<file path="config.mk">
export PLATFORM = asap7
export DESIGN_NAME = indication_input_demux
export DESIGN_NICKNAME = d
export VERILOG_FILES = /design/src/rtl/indication_pkg.sv /design/src/rtl/indication_fifo.sv /design/src/rtl/indication_input_demux.sv
export SDC_FILE = /design/constraint.sdc
export NUM_CORES = 1
export LEC_CHECK = 0
export BUFFER_PORTS_ARGS = -buffer_cell BUFx2_ASAP7_75t_R
export CAP_MARGIN = 20
export CORE_UTILIZATION = 55
export CORNER = TC
export CTS_BUF_LIST = BUFx4_ASAP7_75t_R
export CTS_CLUSTER_SIZE = 14
export DETAILED_ROUTE_END_ITERATION = 6
export GPL_ROUTABILITY_DRIVEN = 0
export PLACE_DENSITY = 0.8
export SETUP_SLACK_MARGIN = 20.0
export SLEW_MARGIN = 20
export SYNTH_ARGS = -nofsm -noshare
export SYNTH_HDL_FRONTEND = slang
export SYNTH_SLANG_ARGS = --single-unit
</file>
<file path="constraint.sdc">
# times in ps, capacitances in fF
create_clock -name CLK -period 475 [get_ports CLK]
set_input_delay 23.75 -clock CLK [delete_from_list [all_inputs] [get_ports CLK]]
set_output_delay 23.75 -clock CLK [all_outputs]
set_load 0.5 [all_outputs]
</file>
<file path="src/rtl/indication_pkg.sv">
// Shared definitions for the indication input demux: message field offsets,
// channel-index sizing and the tag-to-channel decode.
package indication_pkg;

  localparam int TAG_LO   = 0;
  localparam int MAX_CH_W = 4;

  typedef struct packed {
    logic                valid;
    logic [MAX_CH_W-1:0] ch;
  } tag_dec_t;

  // The message packs tag in the low bits, then meth, then v on top.
  function automatic int meth_lo(input int tag_w);
    return TAG_LO + tag_w;
  endfunction

  function automatic int v_lo(input int tag_w, input int data_w);
    return TAG_LO + tag_w + data_w;
  endfunction

  function automatic int ch_w(input int num_ch);
    return (num_ch > 1) ? $clog2(num_ch) : 1;
  endfunction

  function automatic tag_dec_t tag_to_ch(input logic [63:0] tag,
                                         input logic [63:0] base,
                                         input int          num_ch);
    tag_dec_t    r;
    logic [63:0] diff;
    diff    = tag - base;
    r.valid = (tag >= base) && (diff < 64'(num_ch));
    r.ch    = diff[MAX_CH_W-1:0];
    return r;
  endfunction

endpackage

</file>
<file path="src/rtl/indication_fifo.sv">
// Generic synchronous FIFO with wrap-bit pointers; head shown combinationally (zero when empty).
// Enqueue ignored when full, dequeue ignored when empty; no bypass from write to read.
module indication_fifo #(
  parameter int W     = 8,
  parameter int DEPTH = 4
) (
  input  logic                   clk_i,
  input  logic                   rst_ni,
  input  logic                   enq_i,
  input  logic [W-1:0]           enq_dat_i,
  input  logic                   deq_i,
  output logic [W-1:0]           deq_dat_o,
  output logic                   full_o,
  output logic                   empty_o,
  output logic [$clog2(DEPTH):0] count_o
);
  localparam int AW = $clog2(DEPTH);

  logic [W-1:0] mem_q [DEPTH];
  logic [AW:0]  wr_q, wr_d, rd_q, rd_d;
  logic         do_enq, do_deq;

  assign full_o    = (wr_q[AW] != rd_q[AW]) && (wr_q[AW-1:0] == rd_q[AW-1:0]);
  assign empty_o   = (wr_q == rd_q);
  assign count_o   = wr_q - rd_q;
  assign do_enq    = enq_i && !full_o;
  assign do_deq    = deq_i && !empty_o;
  assign deq_dat_o = empty_o ? '0 : mem_q[rd_q[AW-1:0]];

  always_comb begin
    wr_d = wr_q;
    rd_d = rd_q;
    if (do_enq) wr_d = wr_q + (AW+1)'(1);
    if (do_deq) rd_d = rd_q + (AW+1)'(1);
  end

  always_ff @(posedge clk_i or negedge rst_ni) begin
    if (!rst_ni) begin
      wr_q <= '0;
      rd_q <= '0;
      for (int i = 0; i < DEPTH; i++) mem_q[i] <= '0;
    end else begin
      wr_q <= wr_d;
      rd_q <= rd_d;
      if (do_enq) mem_q[wr_q[AW-1:0]] <= enq_dat_i;
    end
  end

endmodule

</file>
<file path="src/rtl/indication_input_demux.sv">
// Buffers tagged portal messages and dispatches them in order, one-hot, to NUM_CH channels.
// One cycle enqueue-to-present; pipe stalls only when full; unknown tags are dropped and counted.
module indication_input_demux
  import indication_pkg::*;
#(
  parameter int          DATA_W   = 32,
  parameter int          TAG_W    = 32,
  parameter int          NUM_CH   = 4,
  parameter int unsigned TAG_BASE = 1,
  parameter int          DEPTH    = 4,
  parameter int          CNT_W    = 16
) (
  input  logic                      CLK,
  input  logic                      nRST,
  input  logic                      pipe_enq_vld,
  input  logic [TAG_W+2*DATA_W-1:0] pipe_enq_dat,
  output logic                      pipe_enq_rdy,
  output logic [NUM_CH-1:0]         indication_heard_vld,
  output logic [DATA_W-1:0]         indication_heard_meth,
  output logic [DATA_W-1:0]         indication_heard_v,
  input  logic [NUM_CH-1:0]         indication_heard_rdy,
  output logic [CNT_W-1:0]          drop_count,
  output logic [$clog2(DEPTH):0]    occupancy
);
  localparam int CH_W    = ch_w(NUM_CH);
  localparam int METH_LO = meth_lo(TAG_W);
  localparam int V_LO    = v_lo(TAG_W, DATA_W);
  localparam int EW      = CH_W + 2*DATA_W;

  logic [TAG_W-1:0]  tag;
  logic [DATA_W-1:0] meth, v;
  tag_dec_t          dec;
  logic              unused_dec_ch;
  logic              enq_fire, store, drop, deq, full, empty;
  logic [EW-1:0]     head;
  logic [CH_W-1:0]   head_ch;
  logic              rdy_en_q;
  logic [CNT_W-1:0]  cnt_q, cnt_d;

  assign tag  = pipe_enq_dat[TAG_LO +: TAG_W];
  assign meth = pipe_enq_dat[METH_LO +: DATA_W];
  assign v    = pipe_enq_dat[V_LO +: DATA_W];
  assign dec  = tag_to_ch(64'(tag), 64'(TAG_BASE), NUM_CH);
  assign unused_dec_ch = ^dec.ch;

  // Ready is held low through reset and the first edge after release.
  assign pipe_enq_rdy = rdy_en_q & ~full;
  assign enq_fire     = pipe_enq_vld & pipe_enq_rdy;
  assign store        = enq_fire & dec.valid;
  assign drop         = enq_fire & ~dec.valid;

  indication_fifo #(
    .W     (EW),
    .DEPTH (DEPTH)
  ) u_fifo (
    .clk_i     (CLK),
    .rst_ni    (nRST),
    .enq_i     (store),
    .enq_dat_i ({dec.ch[CH_W-1:0], meth, v}),
    .deq_i     (deq),
    .deq_dat_o (head),
    .full_o    (full),
    .empty_o   (empty),
    .count_o   (occupancy)
  );

  assign head_ch               = head[EW-1 -: CH_W];
  assign indication_heard_meth = head[DATA_W +: DATA_W];
  assign indication_heard_v    = head[0 +: DATA_W];

  always_comb begin
    indication_heard_vld = '0;
    for (int i = 0; i < NUM_CH; i++) begin
      indication_heard_vld[i] = !empty && (head_ch == CH_W'(i));
    end
  end

  assign deq = |(indication_heard_vld & indication_heard_rdy);

  always_comb begin
    cnt_d = cnt_q;
    if (drop && (cnt_q != {CNT_W{1'b1}})) cnt_d = cnt_q + CNT_W'(1);
  end

  always_ff @(posedge CLK or negedge nRST) begin
    if (!nRST) begin
      rdy_en_q <= 1'b0;
      cnt_q    <= '0;
    end else begin
      rdy_en_q <= 1'b1;
      cnt_q    <= cnt_d;
    end
  end

  assign drop_count = cnt_q;

`ifndef SYNTHESIS
  always_ff @(posedge CLK) begin
    if (nRST && drop) $display("indication_input_demux: dropped message, tag 0x%0h", tag);
  end
`endif

endmodule

</file>
Yosys cells after proc, flatten, opt, wreduce, memory -nomap -nowiden
Cells that the tools add are included.
{"block": "totals", "regBits": 287, "inputBits": 103, "output_inout_bits": 88}
{"block": "op_classes", "addsub": 5, "order_cmp": 5, "n_eq_ne": 7, "n_mux": 7, "n_bitwise": 9, "n_reduce_logical": 14}
{"cell": "$bwmux 264", "count": 1}
{"cell": "$mux 66", "count": 4}
{"cell": "$bmux 66 s2", "count": 1}
{"cell": "$demux 66 s2", "count": 1}
{"cell": "$lt 64x3->1 const B", "count": 1}
{"cell": "$sub 32x1->33 const B", "count": 1}
{"cell": "$ge 32x1->1 const B", "count": 1}
{"cell": "$add 16x1->16 const B", "count": 1}
{"cell": "$ne 16x16->1 const B", "count": 1}
{"cell": "$logic_and 1x1->1", "count": 10}
{"cell": "$add 3x1->3 const B", "count": 2}
{"cell": "$ge 3x3->1 const B", "count": 2}
{"cell": "$not 2->3", "count": 2}
{"cell": "$and 1x1->1", "count": 4}
{"cell": "$and 4x4->4", "count": 1}
{"cell": "$eq 2x2->1 const B", "count": 2}
{"cell": "$reduce_or 4->1", "count": 1}
{"cell": "$eq 3x3->1", "count": 1}
{"cell": "$lt 3x1->1 const B", "count": 1}
{"cell": "$sub 3x3->3", "count": 1}
{"cell": "$eq 2x1->1 const B", "count": 1}
{"cell": "$eq 2x2->1", "count": 1}
{"cell": "$logic_not 1->1", "count": 2}
{"cell": "$logic_not 2->1", "count": 1}
{"cell": "2 further kinds", "count": 3}

Depth between registers and ports, before layout
{"block": "depth", "depth_word": 10, "depth_mapped": 10}

By module
From an unflattened synthesis, not the netlist that was laid out.
{"block": "hier_totals", "hier_cells": 1468, "hier_area_um2": 215.084}
{"module": "indication_fifo", "n_inst": 1, "cells_each": 1313, "area_each_um2": 194.818, "seq_area_each_um2": 102.352}
{"module": "indication_input_demux", "n_inst": 1, "cells_each": 155, "area_each_um2": 20.266, "seq_area_each_um2": 6.444}

Worst setup path before layout
No wires, ideal clock.
{"block": "synth_path", "kind": "input to register", "start": "input pipe_enq_dat[5]", "end": "register u_fifo.mem_q[101] (netlist name)", "setup_time_ps": 18.8, "t_arrival_ps": 376.9, "slack_ps": 79.3, "stages": 10, "n_path_buf": 3, "cell_sequence": "OR4x1 > OR5x1 > BUFx4f > OR4x1 > AOI221x1 > AND5x1 > BUFx3 > BUFx2 > AO21x1 > OA21x2"}
{"block": "synth_via", "elab_chain_cells": 5, "elab_cells_between_ends": 6, "classes_between": "add/sub: 1; order compare: 2; bitwise: 1; reduce/logical: 2"}
{"item": "start, declared", "line": "indication_input_demux.sv:16", "rtl": "input logic [TAG_W+2*DATA_W-1:0] pipe_enq_dat,"}
{"item": "$sub 32x1->33", "line": "indication_pkg.sv:31", "rtl": "diff = tag - base;"}
{"item": "$lt 64x3->1", "line": "indication_pkg.sv:32", "rtl": "r.valid = (tag >= base) && (diff < 64'(num_ch));"}
{"item": "$logic_and 1x1->1 (*)", "line": "indication_pkg.sv:32"}
{"item": "$and 1x1->1 (*)", "line": "indication_input_demux.sv:49", "rtl": "assign store = enq_fire & dec.valid;"}
{"item": "$logic_and 1x1->1 (*)", "line": "indication_fifo.sv:26", "rtl": "assign do_enq = enq_i && !full_o;"}
{"item": "end signal, assigned by index", "line": "indication_fifo.sv:45", "rtl": "if (do_enq) mem_q[wr_q[AW-1:0]] <= enq_dat_i;"}
{"item": "end, declared", "line": "indication_fifo.sv:19", "rtl": "logic [W-1:0] mem_q [DEPTH];"}
Every way passes the cells marked *; elsewhere a longest branch is shown, timed or not.
A chain may end at the register's enable or synchronous reset.

Final worst setup path
{"block": "layout_path", "start": "register u_fifo.rd_q[1]", "end": "output indication_heard_v[23]"}
{"block": "layout_via", "elab_chain_cells": 5, "elab_cells_between_ends": 6, "classes_between": "eq/ne: 1; mux: 4; bitwise: 1"}
{"item": "start, declared", "line": "indication_fifo.sv:20", "rtl": "logic [AW:0] wr_q, wr_d, rd_q, rd_d;"}
{"item": "start signal, assigned", "line": "indication_fifo.sv:44", "rtl": "rd_q <= rd_d;"}
{"item": "$not 2->3 (implied by the code)", "line": "indication_fifo.sv:28", "rtl": "assign deq_dat_o = empty_o ? '0 : mem_q[rd_q[AW-1:0]];"}
{"item": "$bmux 66 s2", "line": "indication_fifo.sv:28"}
{"item": "$mux 66 (implied by the code) (2 in series)", "line": "indication_fifo.sv:28"}
{"item": "$mux 66 (*)", "line": "indication_fifo.sv:28"}
{"item": "end, declared", "line": "indication_input_demux.sv:20", "rtl": "output logic [DATA_W-1:0] indication_heard_v,"}
Every way passes the cells marked *; elsewhere a longest branch is shown, timed or not. The select of a mux whose other input is x is not followed.

==> results.sh <==
export IMPL_via_per_inst=7.16
export IMPL_coreArea_um2=416
export IMPL_diodes=0
export IMPL_skew_ps=9.69
export IMPL_routed_wl_mm=5.64
export IMPL_power_density_nw_per_um2=3840
export IMPL_grt_pass1_wl_mm=8.94
export IMPL_wl_m4_um=851
export IMPL_status="finished with violations"
export IMPL_hpwl_mm=3.17
export IMPL_synth_comb_area_leader="compound AO/OA/AOI/OAI gates"
export IMPL_timing_hold_ws_ps=10.5
export IMPL_cts_root_buf="BUFx4"
export IMPL_reg2reg_slack_ps=-4
export IMPL_grt_overflow=0
export IMPL_vias=19100
export IMPL_swShare=0.316
export IMPL_intPower_mw=0.769
export IMPL_critPathRequiredTime_ps=451
export IMPL_synth_seq_cells=287
export IMPL_m2Wirelength_mm=1.80
export IMPL_cellLeakagePower_nw=264
export IMPL_path_clk_slew_ps=18
export IMPL_avgSynthCellArea_um2=0.135
export IMPL_yosysWarnings=1
export IMPL_cts_buffers=50
export IMPL_irDropWorstVdd_mv=1.61
export IMPL_cts_tree="built"
export IMPL_ant_nets=0
export IMPL_criticalPathCategory="reg2out"
export IMPL_final_cell_area_um2=292
export IMPL_clock_latency_ps=103
export IMPL_setup_ws_ps=-111
export IMPL_violations="max-slew violations, negative setup slack"
export IMPL_seq_power_share=0.370
export IMPL_synth_cell_types=33
export IMPL_min_path_type="in2async"
export IMPL_dr_wl_m3_mm=2.83
export IMPL_yosys_area_share_simple=0.0912
export IMPL_combPwrFrac=0.148
export IMPL_p_switching_mw=0.355
export IMPL_syn_to_final_growth_pct=25.4
export IMPL_grt_max_degree=161
export IMPL_fin_crit_ps=586
export IMPL_nNetsFinal=2596
export IMPL_finalSetupTns_ps=-3080
export IMPL_synth_compound_area_share=0.325
export IMPL_grt_use_total=0.133
export IMPL_drc=0
export IMPL_clock_path_buffers=3
export IMPL_ios=191
export IMPL_clkPwrFrac=0.482
export IMPL_ctsHtreeMaxLevel=2
export IMPL_cp_max_fo=108
export IMPL_period_share=1.23
export IMPL_arrival_ps=562
export IMPL_grt_pass1_vias=17900
export IMPL_drtIter0Drc=490
export IMPL_port_buffers=190
export IMPL_drive_gt1_frac=0.456
export IMPL_worst_slew_pin_slew_ps=331
export IMPL_power_total_mw=1.12
export IMPL_fmax_mhz=1710
export IMPL_r2r_end="u_fifo.rd_q[2]$_DFFE_PN0P_"
export IMPL_r2r_cells=7
export IMPL_die_y_um=22.6
export IMPL_detailedPlace_worstSlack_ps=31.3
export IMPL_ys_seq_area_frac=0.466
export IMPL_synth_area_um2=233
export IMPL_clock_sinks=287
export IMPL_drt_first_pass_iters=4
export IMPL_slew_violations=33
export IMPL_start_kind="flop"
export IMPL_cp_end_kind="output pin"
export IMPL_std_cell_rows=75
export IMPL_hold_viol=0
export IMPL_fp_dieArea_um2=510
export IMPL_dieWidth_um=22.6
export IMPL_r2r_start="u_fifo.rd_q[1]$_DFFE_PN0P_"
export IMPL_initial_core_util=0.561
export IMPL_syn_inst=1730
export IMPL_synthXorXnorAreaFrac=0.0158
export IMPL_setup_viol=46
export IMPL_n_fill_cell=2108
export IMPL_maxSlewHeadroom=-0.0332
export IMPL_placed_area_um2=258
export IMPL_synthAdderAreaFrac=0.000875
export IMPL_rsz0062_at_grt="no"
export IMPL_drt_wirelength_per_cell_um=2.11
export IMPL_drv_cap=0
## cell families after synthesis
family	Yosys count
AOI/OAI and AO/OA	756
xor gates and xnor gates	23
adders and majority gates	1
buffers and inverters	433
DFF	287
other	1
and+or+nand+nor	229
## metal layers
layer	vias up	share of wire	GRT usage
M1	7035	-	-
M2	10300	0.32	0.303
M3	1617	0.50	0.281
M4	184	0.15	0.0356
M5	0	0.028	0.0288
M6	0	0	0
M7	-	0	0
## placed cells by master, fill, tap and decap left out, types with 3 or more instances in the layout
| master | n |
|---|---|
| AND3x1 | 11 |
| AND5x1 | 6 |
| TIEHIx1 | 288 |
| NAND2x1 | 140 |
| NOR2x1 | 6 |
| OAI21x1 | 5 |
| XNOR2x2 | 20 |
| OA211x2 | 133 |
| INVx1 | 289 |
| INVx2 | 4 |
| BUFx24 | 4 |
| XOR2x2 | 3 |
| AO21x1 | 276 |
| BUFx3 | 18 |
| OR4x1 | 20 |
| OR3x1 | 15 |
| OA21x2 | 329 |
| BUFx10 | 4 |
| AND4x1 | 3 |
| BUFx4 | 77 |
| AND2x2 | 5 |
| BUFx6f | 11 |
| OR5x1 | 8 |
| OR2x2 | 9 |
| DFFASRHQNx1 | 287 |
| BUFx2 | 524 |
| AOI21x1 | 6 |
## layout make-up
class / count / area (um2) / share of cell area
clock inverter: 4 / 0.248 / 0.000848
inverter: 290 / 12.7 / 0.0434
timing repair buffer: 566 / 45.0 / 0.154
tie: 288 / 12.6 / 0.0431
multi-input combinational: 1009 / 101 / 0.345
tap: 150 / 4.37 / 0.0150
clock buffer: 76 / 7.76 / 0.0265
sequential: 287 / 109 / 0.372
## metrics by stage
stage | std cells | util
5_1_grt | 2670 | 0.704
4_1_cts | 2661 | 0.699
3_3_place_gp | 2248 | 0.621
6_report | 2670 | 0.704
3_5_place_dp | 2248 | 0.621
2_1_floorplan | 2017 | -
## Yosys cell counts
| master | n | area share |
|---|---|---|
| OR3x1 | 15 | 0.0056 |
| AND5x1 | 6 | 0.0030 |
| AOI221x1 | 1 | 0.00088 |
| AND5x2 | 1 | 0.0013 |
| BUFx2 | 117 | 0.037 |
| BUFx3 | 25 | 0.0094 |
| OAI21x1 | 5 | 0.0025 |
| XOR2x2 | 3 | 0.0021 |
| XNOR2x2 | 20 | 0.014 |
| AOI21x1 | 6 | 0.0030 |
| AO32x1 | 1 | 0.00050 |
| TIEHIx1 | 1 | 0.00019 |
| BUFx4f | 1 | 0.00050 |
| NOR3x1 | 2 | 0.0014 |
| AND3x1 | 11 | 0.0041 |
| OR5x1 | 8 | 0.0040 |
| AO21x1 | 276 | 0.10 |
| AND4x1 | 3 | 0.0013 |
| AO211x2 | 1 | 0.0010 |
| OA211x2 | 133 | 0.067 |
| NOR2x1 | 6 | 0.0023 |
| AOI22x1 | 1 | 0.00063 |
| AOI211x1 | 2 | 0.0015 |
| OAI22x1 | 1 | 0.00063 |
| DFFASRHQNx1 | 287 | 0.47 |
| OR4x1 | 20 | 0.0088 |
| NAND2x1 | 141 | 0.053 |
| OA21x2 | 329 | 0.14 |
| INVx1 | 290 | 0.054 |
| NAND3x1 | 2 | 0.0014 |
| AND2x2 | 5 | 0.0019 |
| OR2x2 | 9 | 0.0034 |
| FAx1 | 1 | 0.00088 |
## flip-flops by register name, summed over array words and instances (netlist names)
| register | cells |
|---|---|
| u_fifo.wr_q | 3 |
| u_fifo.mem_q | 264 |
| u_fifo.rd_q | 3 |
| drop_count | 16 |
| rdy_en_q | 1 |
## critical path: stages, from the launching register on
cell and delay [ps]:
DFFASRHQNx1 73, BUFx16f 36, BUFx24 91, NAND2x1 39, OA211x2 33, OA21x2 22, BUFx2 18
## power by group through the flow
stage / clock (mW) / combinational, mW / sequential (mW)
3_5_place_dp: 0 / 0.122 / 0.427
3_3_place_gp: 0 / 0.120 / 0.427
4_1_cts: 0.543 / 0.159 / 0.416
6_report: 0.542 / 0.166 / 0.416
5_1_grt: 0.569 / 0.174 / 0.416
2_1_floorplan: 0 / 0.0683 / 0.426
## how the worst max path moves through the flow
stage | startpoint | end | slack [ps] | cells past startpoint
6_report | u_fifo.rd_q[1]$_DFFE_PN0P_ | indication_heard_v[23] | -111 | 6
3_5_place_dp | pipe_enq_dat[15] | u_fifo.mem_q[23]$_DFFE_PN0P_ | 31 | 9
2_1_floorplan | pipe_enq_dat[5] | u_fifo.mem_q[101]$_DFFE_PN0P_ | 79 | 10
3_3_place_gp | pipe_enq_dat[15] | u_fifo.mem_q[151]$_DFFE_PN0P_ | 35 | 9
5_1_grt | u_fifo.rd_q[1]$_DFFE_PN0P_ | indication_heard_v[23] | 4 | 6
4_1_cts | u_fifo.rd_q[1]$_DFFE_PN0P_ | indication_heard_meth[9] | 21 | 6
## repair_timing
item                                   in CTS  in global routing
hold buffers                              333                  3
cloned                                      0                  1
endpoints found under the hold margin     412                  9
setup buffers                               0                  3
setup endpoints to repair                  64                 66
(Power assumes the default switching activity.)
